--- src/rtl/subtractor_serial.sv ---
// subtractor_serial: multi-cycle unsigned a - b - borrow, SLICE bits per cycle, LSB slice first
module subtractor_serial #(
  parameter int DATA_SIZE = 16,
  parameter int SLICE = 4
) (
  input  logic                 clk,
  input  logic                 rst,
  input  logic                 start_in,
  input  logic [DATA_SIZE-1:0] a_in,
  input  logic [DATA_SIZE-1:0] b_in,
  input  logic                 borrow_in,
  output logic                 busy_out,
  output logic                 done_out,
  output logic                 borrow_out,
  output logic [DATA_SIZE-1:0] result_out
);
  localparam int NUM_SLICES = DATA_SIZE / SLICE;
  localparam int CW = NUM_SLICES > 1 ? $clog2(NUM_SLICES) : 1;
  typedef enum logic {IDLE, RUN} state_t;
  state_t state, state_nx;
  logic [DATA_SIZE-1:0] a_q, b_q, part_q, part_nx;
  logic [SLICE:0] diff;
  logic [CW-1:0] cnt;
  logic borrow_q, last;
  // Operands shift right each cycle so the active slice is always at the bottom;
  // differences enter the partial result from the top and end up in place.
  always_comb begin
    diff = {1'b0, a_q[SLICE-1:0]} - {1'b0, b_q[SLICE-1:0]} - {{SLICE{1'b0}}, borrow_q};
    part_nx = DATA_SIZE'({diff[SLICE-1:0], part_q} >> SLICE);
    last = cnt == CW'(NUM_SLICES - 1);
    state_nx = state == IDLE ? (start_in ? RUN : IDLE) : (last ? IDLE : RUN);
  end
  always_ff @(posedge clk) begin
    if (rst) state <= IDLE;
    else state <= state_nx;
  end
  always_ff @(posedge clk) begin
    if (rst) begin
      a_q <= '0;
      b_q <= '0;
      part_q <= '0;
      borrow_q <= 1'b0;
      cnt <= '0;
      done_out <= 1'b0;
      borrow_out <= 1'b0;
      result_out <= '0;
    end else begin
      done_out <= 1'b0;
      if (state == IDLE && start_in) begin
        a_q <= a_in;
        b_q <= b_in;
        borrow_q <= borrow_in;
        part_q <= '0;
        cnt <= '0;
      end else if (state == RUN) begin
        a_q <= a_q >> SLICE;
        b_q <= b_q >> SLICE;
        part_q <= part_nx;
        borrow_q <= diff[SLICE];
        cnt <= cnt + CW'(1);
        if (last) begin
          result_out <= part_nx;
          borrow_out <= diff[SLICE];
          done_out <= 1'b1;
        end
      end
    end
  end
  assign busy_out = state == RUN;
endmodule

--- config.mk ---
export PLATFORM = ihp-sg13g2
export DESIGN_NAME = subtractor_serial
export DESIGN_NICKNAME = d
export VERILOG_FILES = /design/src/rtl/subtractor_serial.sv
export SDC_FILE = /design/constraint.sdc
export NUM_CORES = 1
export LEC_CHECK = 0
export ABC_AREA = 1
export BUFFER_PORTS_ARGS = -buffer_cell sg13g2_buf_2
export CAP_MARGIN = 20
export CORE_ASPECT_RATIO = 0.75
export CORE_MARGIN = 20
export CORE_UTILIZATION = 26
export CTS_CLUSTER_SIZE = 7
export DETAILED_ROUTE_END_ITERATION = 8
export GPL_ROUTABILITY_DRIVEN = 0
export PLACE_DENSITY = 0.53
export SLEW_MARGIN = 40
export SYNTH_ARGS = -nofsm -noshare
export SYNTH_HDL_FRONTEND = slang
export SYNTH_SLANG_ARGS = --single-unit
--- constraint.sdc ---
create_clock -name clk -period 2.4 [get_ports clk]
set_clock_uncertainty 0.2 [all_clocks]
set_input_delay 0.12 -clock clk [delete_from_list [all_inputs] [get_ports clk]]
set_output_delay 0.12 -clock clk [all_outputs]
set_load 0.02 [all_outputs]
[Word-level counts from Yosys, hierarchy flattened]
Cells that the tools add are included.
Operators by class
  reduce and logical (&&, ||, !) cells: 5
  bitwise gates (word level): 2
  add/sub/neg operators: 3
  mux-type cells: 10
  multipliers: 0
  eq/ne operators: 1
  shift operators: 0
  $lt $le $gt $ge: 0
  divide/modulo/power cells: 0
Operators with widths (number)
  $mux 16: 4
  $mux 1: 6
  $sub 4x4->5: 1
  $sub 5x1->5: 1
  $reduce_and 3->1: 1
  $reduce_or 3->1: 1
  $add 2x1->2 const B: 1
  $eq 2x2->1 const B: 1
  $not 1->1: 2
  $reduce_bool 2->1: 1
  $reduce_or 2->1: 1
  $logic_and 1x1->1: 1
Storage, ports and cells
  RAM bits: 0
  memory bits (read-only): 0
  bits in registers: 70
  memories kept: 0
  input port bits: 36
  latch bits: 0

[Longest topological paths before layout]
Gate-level depths: netlist of run 1.
  word-level depth: 4
  depth in mapped cells: 10
  depth with buffers taken out: 10

[Worst setup path before layout of run 1]
OpenSTA, ideal clock, no wires.
  path kind: register to register
  start point: register state, in the netlist busy_out
  end point: register result_out[10]
  stages on the path, launching flop included: 9
  arrival: 785 ps
  required time: 2073 ps
  clock period less this slack: 1111 ps
  buffers on the path: 2
  slack: 1289 ps
  cells stage by stage: dfrbpq_1 -> buf_8 -> nand2_2 -> inv_2 -> nand2_2 -> nor2_2 -> inv_4 -> buf_4 -> o21ai_1
Between the ends
  cells in the longest elaborated chain, start to end: 4
RTL lines
  start: declaration: line 20  | state_t state, state_nx;
  start signal: assignment: line 35  | else state <= state_nx;
  $not 1->1: line 49  | if (state == IDLE && start_in) begin
  $logic_and 1x1->1: line 49
  $not 1->1 (no line)
  $reduce_and 3->1 (no line) *
  end signal: assignment: line 62  | result_out <= part_nx;
  end: declaration: line 15  | output logic [DATA_SIZE-1:0] result_out
Mark *: on every way between the ends. The rest lies on a longest branch, timed or not.
A chain may end at the register's enable or synchronous reset.

[Final worst setup path of run 1]
  start point: register state, in the netlist busy_out
  end point: register borrow_q
Between the ends
  cells in the longest elaborated chain, start to end: 3
  elaborated cells on any way between the ends: 4
  those cells by class: mux: 1; bitwise: 1; reduce/logical: 2
RTL lines
  $not 1->1: line 49
  $logic_and 1x1->1: line 49
  $mux 1 or $reduce_bool 2->1 (tied branches)
  end signal: assignment: line 52  | borrow_q <= borrow_in;
  end signal: assignment: line 59  | borrow_q <= diff[SLICE];
  end: declaration: line 24  | logic borrow_q, last;
Several ways; a longest one is shown, not always the timed one.

==> results list, run 1 <==
- Dpl hpwl: about 8000 um
- Net count reported at finish: roughly 520
* Pin count of the biggest net entering global routing: 17
- CTS max path bufs: 2
* Area enclosed by the die boundary: about 34000 um^2
- By area, the combinational part of the netlist is dominated by compound AO/OA/AOI/OAI gates.
* Total number of vias: 2444
* Number of global-route vias before repair: between 2000 and 3000
* Drt first pass iters: 4
- The cell sitting at the root of the clock tree is a buf_8.
- In the global route stage, overall resource usage came out at 0.0454.
- The endpoint identified for the worst register-to-register timing path is borrow_q.
- The checks that failed: max-fanout violations.
- In this run the power density over the cells is 407 nW/um^2.
* Synth Register Bits: 66
- For this run, the number of Yosys warnings is 1.
- The later pin in the worst-skew pair is clocked with a latency of about 290 ps.
- For the pin with the worst max-slew slack, the measured transition is slightly above 200 ps.
- Total internal power: approximately 2.6 mW
- Along the worst path, the maximum fanout reaches 7.
* WL final: roughly 11000 um
* Number of post-CTS setup repair buffers: 0
* Type of the most critical hold path: in2reg
- Number of placed I/O pins: 55
- Top cells by instance count after synthesis: dfrbpq_1 (66), nand2_1 (51), a21oi_1 (28), a22oi_1 (25), o21ai_1 (21)
- Number of design rule violations left after detail routing: 0
- Measured on the finished design, the core utilization comes to 0.390.
* Remaining antenna violation count: 0
- The number of slew-limit violations in the final report was 0.
- Required time at the worst-slack endpoint: about 2400 ps
- CTS clk-pin slew, worst paths: ~30 ps
- Post-synthesis area per instance: ~18 um^2
- The number of antenna diodes in the final layout is 0.
- The flow ran to the end, but the final reports show violations.
- Detailed-route wire length per cell: between 20 and 25 um
- Setup violations remaining at the end of the flow were counted as 0.
- From bottom edge to top edge, the die measures approximately 160 um.
* Capture endpoint of the worst hold path: part_q[12]
- Most repeated cell in the gate-level netlist after synthesis: dfrbpq_1
- Final critical delay including setup and external delays: approximately 1600 ps
- At the worst endpoint, the arrival time is ~1600 ps.
- Share of total power in combinational logic: 0.061
* First-pass GRT wire length: about 17000 um
- Summed over all nets, the switching power comes to between 500 and 600 uW.
- Sink Count: 66
- Across the run, the number of max-cap violations was 0.
* Peak supply drop: between 0.003 and 0.004 V
- Setup repair after global routing left no endpoint under its margin.
- For this run, the register share of the synthesized area comes to 0.606.
- Maximum clock frequency: approximately 620 MHz
- For this configuration, the core starts out at a cell density of 0.267.
- R2R Setup Slk: 790 ps
* Netlist Area Pre-Place: roughly 5300 um^2
- The biggest area contributor in the post-synthesis netlist is dfrbpq_1.
- Of the total synthesized cell area, the portion taken by XOR and XNOR cells is 0.0136.
- The share of the synthesized area in compound gates (AO/OA/AOI/OAI) is 0.164.
- Global routing finished with a remaining overflow of 0.
- The worst hold path begins at start_in.
* Setup TNS: 0 ps
- Share of post-route cells with drive strength above 1: 0.196
* Area of the multi-input gates: 1770 um^2
- Final Hold Fails: 0
* Total CTS buffers: 17
- The flow inserted 0 tap cells.
* Number of standard-cell rows in the floorplan: 32
- The core region is 20000 um^2.
* Sequential standard cell area: around 3200 um^2
- Relative contribution of sequential cells to total power: 0.491
* Ratio of routed vias to standard cells: approximately 4.9
- Initial antenna violation count: 0
* Mux cell area share after synthesis: 0
* Number of max-fanout violations in the final report: 1
* H-tree depth reported by CTS: 4
- Growth of design area from synthesis to finish: 45.8%
- Number of distinct standard cells referenced by the synthesized netlist: 23
- The analysis attributes to cell leakage a power of between 800 and 900 nW.
- Counting instances, the worst hold path has a depth of 6.
- STA classifies the critical path startpoint as a flip-flop.
- Flip-flop cell with the highest count after synthesis: dfrbpq_1
* Share of Yosys cell area claimed by the top area cell type: 0.606
- The worst register-to-register path begins at busy_out.
* Fraction of power spent switching nets: 0.166
* Clk network pwr share: 0.448
- The critical path is of the reg2reg type.
* Die X-Extent: about 210 um
- The layout has roughly 1300 filler cells.
* Critical Path End Type: flip-flop
* Relative slew slack: 0.920
- Counting cells, the worst reg-to-reg path comes to 6.
* Number of buffers added on ports: 54
- Simple-gate share of the synthesized area: 0.154
- Leading post-synthesis cells by cell area: dfrbpq_1 (61%), nand2_1 (6.9%), a22oi_1 (5.1%), a21oi_1 (4.8%), o21ai_1 (3.6%)
- Of the available clock period, the critical path in the final layout requires 0.671.
* Synthesized instance count: 293
- CTS tree: built
- For this block, the initial DRC count from the detailed router was between 80 and 90.
[power groups by stage]
stage / Sequential [mW] / Combinational, mW / Clock [mW]
after floorplan: 1.56 / 0.105 / 0
after global placement: 1.57 / 0.148 / 0
after detailed placement: 1.57 / 0.150 / 0
after CTS: 1.56 / 0.192 / 1.45
after global routing: 1.56 / 0.214 / 1.49
final: 1.56 / 0.193 / 1.42
[area by class of cell]
class,instances,share of cell area
clock inverter,14,0.00979
timing repair buffer,121,0.172
inverter,20,0.0173
sequential,66,0.415
multi-input combinational,190,0.228
clock buffer,17,0.0963
tie,66,0.0616
[critical path: stages (launching register included)]
cell	delay [ps]
dfrbpq_1	250
buf_1	160
buf_1	190
buf_1	190
nand2_2	80
a21oi_2	50
dlygate4sd3_1	360
[logic make-up (layout without fill, tap and decap cells)]
kind of cell	after synthesis	count (layout)
simple gates	100	100
compound gates	85	85
other cells	1	66
buf+inv	36	172
xor+xnor	5	5
flops	66	66
[cells in the final DEF (no fill, tap or decap), drive strengths merged]
| cell | n |
|---|---|
| xor2 | 1 |
| nand2 | 60 |
| nor3 | 2 |
| a22oi | 25 |
| nor2 | 25 |
| o21ai | 21 |
| inv | 34 |
| a21oi | 31 |
| tiehi | 66 |
| a221oi | 8 |
| dlygate4sd3 | 40 |
| nor2b | 10 |
| buf | 98 |
| nand2b | 3 |
| dfrbpq | 66 |
| xnor2 | 4 |
[sequential cells by signal (all words and copies together) (netlist names)]
name	count
a_q	16
b_q	16
result_out	16
part_q	12
cnt	2
borrow_out	1
borrow_q	1
busy_out	1
done_out	1
[how the worst max path moves through the flow]
| stage | slack, ps | from | to |
|---|---|---|---|
| floorplan | 1290 | busy_out | result_out[10] |
| finish | 790 | busy_out | borrow_q |
| CTS | 770 | busy_out | borrow_q |
| global route | 710 | busy_out | a_q[12] |
| global placement | 1080 | busy_out | result_out[1] |
| detailed placement | 1030 | busy_out | a_q[13] |
[metrics by stage]
step	std cells	power (mW)	hold WS, ps	area [um^2]	setup WS [ps]
finish	494	3.17	23.9	7780	789
floorplan	358	1.67	34.5	5810	1290
detailed placement	423	1.72	80.9	6300	1030
CTS	494	3.19	9.02	7780	770
global placement	423	1.72	79.1	6300	1080
global route	494	3.27	25.8	7780	707
[timing repair]
item | 4_1_cts | 5_1_grt
endpoints found under the hold margin | 45 | 0
hold buffers | 40 | 0
gates resized for setup | 0 | 0
[layer usage]
metal	share of wire	wire (um)	GRT usage	up-vias
Metal5	0	0	0	-
Metal4	0.0024	26	0	0
Metal3	0.46	4960	0.0768	6
Metal2	0.53	5740	0.108	1062
Metal1	-	-	-	1376
No activity file was read; power rests on OpenSTA's default activity.
==> inputs of run 2 (changes only) <==
--- a/config.mk
+++ b/config.mk
@@ -5,7 +5,7 @@
 export SDC_FILE = /design/constraint.sdc
 export NUM_CORES = 1
 export LEC_CHECK = 0
-export ABC_AREA = 1
+export ABC_AREA = 0
 export BUFFER_PORTS_ARGS = -buffer_cell sg13g2_buf_2
 export CAP_MARGIN = 20
 export CORE_ASPECT_RATIO = 0.75
==> constraint.sdc (replaced) <==
create_clock -name clk -period 1.61 [get_ports clk]
set_clock_uncertainty 0.2 [all_clocks]
set_input_delay 0.0805 -clock clk [delete_from_list [all_inputs] [get_ports clk]]
set_output_delay 0.0805 -clock clk [all_outputs]
set_load 0.02 [all_outputs]
==> results list, run 2 <==
- Number of buffers added on ports: 54
- Sink Count: 66
* CTS tree: built
- Ant. Diodes: 0
* Detailed-route wire length per cell: ~22 um
- Cell Pwr Density: approximately 550 nW/um^2
* Synth Register Bits: 66
* Share of post-route cells with drive strength above 1: 0.152
* Flip-flop cell with the highest count after synthesis: dfrbpq_1
* Number of max-fanout violations in the final report: 1
- CTS max path bufs: 2
- For this run, the detailed router's first-pass iteration total came to 4.
- Violations in the final reports: max-fanout violations
* Delay of the slowest critical-path stage: 420 ps
* Share of Yosys cell area claimed by the top area cell type: 0.550
- Walking the worst path, the cells encountered are buf_2 > dlygate4sd3_1 > buf_8 > buf_1 > mux2_2 > nand2_1 > a21oi_1 > dlygate4sd3_1.
* Outcome: finished with violations
* Most common library cell in the layout ignoring fill and taps: nand2_1
- Crit-path slowest cell: dlygate4sd3_1
- Initial Utilization: 0.272
* Area enclosed by the die boundary: 36400 um^2
* Tap Count: 0
* Number of placed I/O pins: 55
- Die X-Extent: 214 um
- After floorplanning, the core was sized to cover approximately 22000 um^2.
- The synthesized netlist occupies a cell area of just under 6000 um^2.
- Once layout is complete, the utilization of the core stands at 0.403.
* Overall Global Routing Usage: 0.0479
- Worst Setup Path Type: in2reg
* Net count reported at finish: between 500 and 600
- For this design the static power due to leakage is about 860 nW.
* Maximum clock frequency: 639 MHz
- After synthesis, the netlist uses 29 different library cells.
* Floorplan die height: ~170 um
- H-tree depth reported by CTS: 4
- The most numerous cell type found on the critical path is dlygate4sd3_1.
- After detailed routing, the total wire length is roughly 12000 um.
* Root cell of the clock tree: buf_8
- Dividing the detail-routed via count by the number of cells gives 5.03.
- Detailed placement finished with a half-perimeter wire length of a little over 9000 um.
- Setup total negative slack on the finished layout was measured at 0 ps.
- The routed layout has 2840 vias.
- The first global-routing pass estimated about 20000 um of wire.
* Drt first-iter violations: 121
* Inst Count DP: ~480
- Wire length the detailed router placed on Metal2: 6540 um
- Setup violations remaining at the end of the flow were counted as 0.
- In this run the remaining antenna-violating nets after routing total 0.
- Registers with the most flip-flops: a_q x16, b_q x16, result_out x16
- Wire segments on Metal3 add up to 5640 um in the final route.
- Final Hold Fails: 0
* Grt total ovfl: 0
- Fill cell total of the finished layout: 1372
- Top cells by instance count after synthesis: nand2_1 (67), dfrbpq_1 (66), a21oi_1 (49), mux2_1 (23), nor2_1 (19)
- Headroom to the max-slew limit came out at 0.902.
- The worst setup path is captured at a flip-flop.
* Crit path DAT: approximately 1500 ps
- Share of the cycle needed by the critical path after routing: 0.973
- Synthesized instance count: 345
* Proportion of synthesized chip area in sequential cells: 0.550
* Type of the most critical hold path: reg2reg
- The biggest area contributor in the post-synthesis netlist is dfrbpq_1.
* Number of standard-cell rows in the floorplan: 33
- RSZ-0062 raised after global routing: no
- Max-slew violation count: 0
* Growth of design area from synthesis to finish: 48.2%
- Clock-pin slew was measured on the worst setup and hold paths at roughly 30 ps.
- Layout Cells excl Fill: around 570
- Setup crit start kind: primary input
- Number of post-CTS setup repair buffers: 0
* Clock latency reported for the late side of the worst-skew pair: a little under 300 ps
- The most common cell in the synthesized netlist is nand2_1.
* Post-synthesis area per instance: 17.1 um^2
- Warnings from Yosys: 1
- Number of design rule violations left after detail routing: 0
* Initial antenna violation count: 0
- Final critical delay including setup and external delays: 1570 ps
* Hold Path Cell Cnt: 2
- Leading post-synthesis cells by cell area: dfrbpq_1 (55%), nand2_1 (8.3%), a21oi_1 (7.6%), mux2_1 (7.1%), a22oi_1 (2.8%)
- Worst Max-Slew Pin Slew: 247 ps
- Peak supply drop: approximately 0.0076 V
- Maximum fanout count along the critical path: 8
- Length of routed Metal4 wiring: between 90 and 100 um
- The library cells used most frequently in the layout, excluding fill and tap cells, are nand2_1 (67), dfrbpq_1 (66), tiehi (66), buf_2 (62), dlygate4sd3_1 (59).
- In this run, CTS created clock tree buffers numbering 17.
* Depth of the most critical reg-to-reg path: 6
* Required time at the worst-slack endpoint: about 1600 ps
- Max-cap violations in this run came to 0.
* Pin count of the biggest net entering global routing: 17
- Number of global-route vias before repair: 3124
## run 2: changes by cell type in the layout (fill, tap and decap cells not counted), sizes merged, moves of 4 or more
| cell | delta |
|---|---|
| a21oi | +18 |
| dlygate4sd3 | +19 |
| buf | +5 |
| a22oi | -10 |
| nand3 | +6 |
| and2 | +8 |
| mux2 | +24 |
| a221oi | -8 |
| o21ai | -13 |
| xor2 | +4 |
| nand2 | +7 |
| nand2b | +8 |
| nor2 | -6 |
## run 2: routing by layer
metal   global-route usage  part of all wire
Metal5                   0                 0
Metal4                   0            0.0076
Metal3              0.0800              0.46
Metal2               0.115              0.53
## run 2: final timing paths
| path | start | endpoint | slack [ps] |
|---|---|---|---|
| worst max-delay path | start_in | a_q[3] | 40 |
| worst min-delay path | result_out[14] | result_out[14] | 80 |
| worst max register to register | busy_out | a_q[8] | 90 |
| worst min register to register | result_out[14] | result_out[14] | 80 |
## run 2: power by group
group          switching [mW]  total [mW]  internal (mW)
registers              0.0283        2.32           2.29
clock network           0.619        2.13           1.51
logic                   0.170       0.380          0.210
total                   0.818        4.83           4.01
## run 2: layout make-up
cell class	count	area [um^2]	share of cell area
multi-input cells	238	2350	0.269
clock buffers	17	749	0.0860
repair buffers	145	1720	0.198
tie cells	66	479	0.0550
flip-flops and latches	66	3230	0.371
clock inverters	14	76.2	0.00874
inverters	19	107	0.0123
## run 2: repair_timing
action	4_1_cts	5_1_grt
resized for setup	0	7
hold buffers	59	0
setup endpoints to repair	0	12
endpoints found under the hold margin	42	0
## run 2: through the flow
step                      worst slack, ps  hold slack, ps  instance area [um^2]  total power [mW]
final                                44.3            82.1                  8720              4.83
after CTS                            28.3            87.2                  8700              4.88
after detailed placement              361            64.4                  6910              2.62
after global placement                377            57.8                  6910              2.62
after global routing                 9.51             103                  8720              4.99
after floorplan                       465           -10.0                  6350              2.53
## run 2: cell families (layout without fill, tap and decap cells)
kind of cell	after synthesis	after routing	synth area share
AO/OA/AOI/OAI	74	74	0.120
buffers and inverters	40	195	0.0500
other	1	66	0.00123
XOR/XNOR	8	8	0.0197
AND/OR/NAND/NOR	132	132	0.185
flip-flops	66	66	0.550
multiplexers	24	24	0.0743
## run 2: worst max-delay path: cells and delay by family
| family | cells | cell delay (ps) |
|---|---|---|
| muxes | 1 | 210 |
| and+or+nand+nor | 1 | 40 |
| buffers and inverters | 5 | 1140 |
| AOI/OAI and AO/OA | 1 | 60 |
==> inputs of run 3 (changes only) <==
--- a/config.mk
+++ b/config.mk
@@ -8,13 +8,15 @@
 export ABC_AREA = 0
 export BUFFER_PORTS_ARGS = -buffer_cell sg13g2_buf_2
 export CAP_MARGIN = 20
+export CELL_PAD_IN_SITES_DETAIL_PLACEMENT = 0
+export CELL_PAD_IN_SITES_GLOBAL_PLACEMENT = 1
 export CORE_ASPECT_RATIO = 0.75
 export CORE_MARGIN = 20
 export CORE_UTILIZATION = 26
 export CTS_CLUSTER_SIZE = 7
 export DETAILED_ROUTE_END_ITERATION = 8
 export GPL_ROUTABILITY_DRIVEN = 0
-export PLACE_DENSITY = 0.53
+export PLACE_DENSITY = 0.61
 export SLEW_MARGIN = 40
 export SYNTH_ARGS = -nofsm -noshare
 export SYNTH_HDL_FRONTEND = slang
==> results list, run 3 (synthesis results as in run 2) <==
- Outcome: finished with violations
- The checks that failed: max-fanout violations.
* Number of max-fanout violations in the final report: 1
* Drt first-iter violations: 85
- Critical Path End Type: flip-flop
* Ratio of routed vias to standard cells: slightly below 5
- Setup crit start kind: flip-flop
* Area enclosed by the die boundary: 36400 um^2
- Entering global routing, the biggest net connects 17 pins.
- During I/O placement, the number of pins put on the boundary was 55.
- Metal3 track demand over resource in global routing: 0.0803
- Total CTS buffers: 17
- Total internal power: between 3 and 4 mW
* Grt total ovfl: 0
- Initial antenna violation count: 0
- Of the total power, combinational logic draws 0.074.
- For this configuration, the core starts out at a cell density of 0.272.
- The count of final hold-check violations was 0.
- The signal on the critical path passes through nor2b_1 > nor4_2 > a21o_1 > a21oi_1 > nor3_1 > dlygate4sd3_1.
- In the final layout, the share of cells above drive strength 1 is 0.143.
* Total number of vias: between 2000 and 3000
- Grt peak-use layer: Metal2
- Number of design rule violations left after detail routing: 0
- In the global route stage, Metal2 resource usage came out at 0.109.
- Data arrives at the worst endpoint at around 1500 ps.
* H-tree depth reported by CTS: 4
* Net count reported at finish: around 580
- Hold Slack: around 96 ps
- The most critical setup path has its startpoint at borrow_q.
- Critical R2R Launch: borrow_q
- Dividing total power by cell area gives a power density of about 570 nW/um^2.
* Peak supply drop: ~0.0044 V
- The clock passes through at most 2 buffers.
- The layout has 1374 filler cells.
* Launch instance of the worst min-delay path: a_q[4]
- Global-route track usage on Metal4: 0
* Endpoints failing setup: 0
* Detailed-route wire length per cell: 21.6 um
- Maximum fanout count along the critical path: 4
* Root cell of the clock tree: buf_8
- Depth of the most critical reg-to-reg path: 6
* Total Power Consumption: 4.81 mW
- The clock reaches the later pin of the worst-skew pair after roughly 290 ps.
* Share of the cycle needed by the critical path after routing: 0.969
- The worst pin sits at a relative slew slack of 0.878.
* Inst Count DP: between 400 and 500
* Hold Path Cell Cnt: 2
- Before antenna repair, the detailed router went through 4 iterations.
- P_sw: just over 800 uW
- Of the total power, registers draw 0.483.
- Delay of the slowest critical-path stage: approximately 380 ps
- WL final: between 10000 and 15000 um
- The worst path needs ~1600 ps of the cycle, external delays included.
- Floorplan die height: approximately 170 um
* Reported max-cap violation count: 0
- The multi-input combinational cells in the finished layout cover a total of about 2400 um^2.
- Of the total power, the share spent switching nets is 0.170.
- Static Leakage: roughly 870 nW
- The first global-routing pass estimated ~19000 um of wire.
- Number of standard-cell rows in the floorplan: 33
- The worst setup path is of the reg2reg kind.
- In the layout the commonest cells are nand2_1 (67), dfrbpq_1 (66), tiehi (66), buf_2 (56), a21oi_1 (49).
- After clock tree synthesis, the clock-pin slew on the worst setup and hold paths is 30 ps.
- Ant. Diodes: 0
* Type of the most critical hold path: reg2reg
- Worst Max-Slew Pin Slew: slightly above 300 ps
- Excluding fillers, the count of instances in the completed layout stands at 552.
* Max-slew violation count: 0
- TritonCTS built the clock tree.
- In this run the remaining antenna-violating nets after routing total 0.
* Registers with the most flip-flops: a_q x16, b_q x16, result_out x16
- The largest individual stage delay along the critical path comes from the cell dlygate4sd3_1.
- Die X-Extent: ~210 um
* Sequential standard cell area: around 3200 um^2
- Maximum clock frequency: between 600 and 700 MHz
- Number of buffers added on ports: 54
* Clk network pwr share: 0.444
- Growth of design area from synthesis to finish: 43.1%
- Summing all placed instances gives a cell area of about 6900 um^2.
- With fillers left out, the area of the finished cells amounts to around 8400 um^2.
* Required time at the worst-slack endpoint: around 1600 ps
* Dpl hpwl: about 9000 um
- For flop-to-flop paths, the worst setup slack is 50 ps.
- Number of global-route vias before repair: around 3000
- Post-route core utilization: 0.389
- In the global route stage, overall resource usage came out at 0.0465.
- Sink Count: 66
* Standard cell core area: 21600 um^2
* Tap Count: 0
* Most common library cell in the layout ignoring fill and taps: nand2_1
[run 3: what timing repair did]
action / in CTS / in global routing
resized for setup: 0 / 2
setup buffers: 0 / 3
setup endpoints to repair: 0 / 1
endpoints found under the hold margin: 46 / 0
hold buffers: 40 / 0
[run 3: layout make-up]
type                       count  share of cell area
tie                           66              0.0569
clock inverter                14             0.00905
sequential                    66               0.384
clock buffer                  17              0.0890
multi-input combinational    238               0.279
timing repair buffer         132               0.169
inverter                      19              0.0127
[run 3: power groups by stage]
stage | Sequential (mW) | Clock, mW | Combinational (mW)
after detailed placement | 2.34 | 0 | 0.285
after global placement | 2.34 | 0 | 0.285
after global routing | 2.32 | 2.24 | 0.393
final | 2.32 | 2.13 | 0.355
after floorplan | 2.33 | 0 | 0.199
after CTS | 2.32 | 2.17 | 0.348
[run 3: path summary, 6_finish.rpt]
check / end
setup / recovery: borrow_q
hold / removal: a_q[0]
setup reg to reg: borrow_q
hold reg to reg: a_q[0]
[run 3: stage by stage]
stage | setup WS [ps] | setup TNS [ps]
2_1_floorplan | 465 | 0
3_3_place_gp | 350 | 0
3_5_place_dp | 327 | 0
4_1_cts | 12.9 | 0
5_1_grt | -40.1 | -40.1
6_report | 49.7 | 0
[run 3: layer usage]
layer / share of wire / wire length (um) / vias up
Metal1: - / - / 1543
Metal2: 0.52 / 6180 / 1158
Metal5: 0.0017 / 20 / -
Metal3: 0.47 / 5580 / 26
Metal4: 0.013 / 157 / 2
[run 3: worst max-delay path: cells and delay by family, from the launching register on]
family / cells / cell delay, ps
flops: 1 / 220
simple gates: 3 / 410
buf+inv: 1 / 380
compound gates: 2 / 230
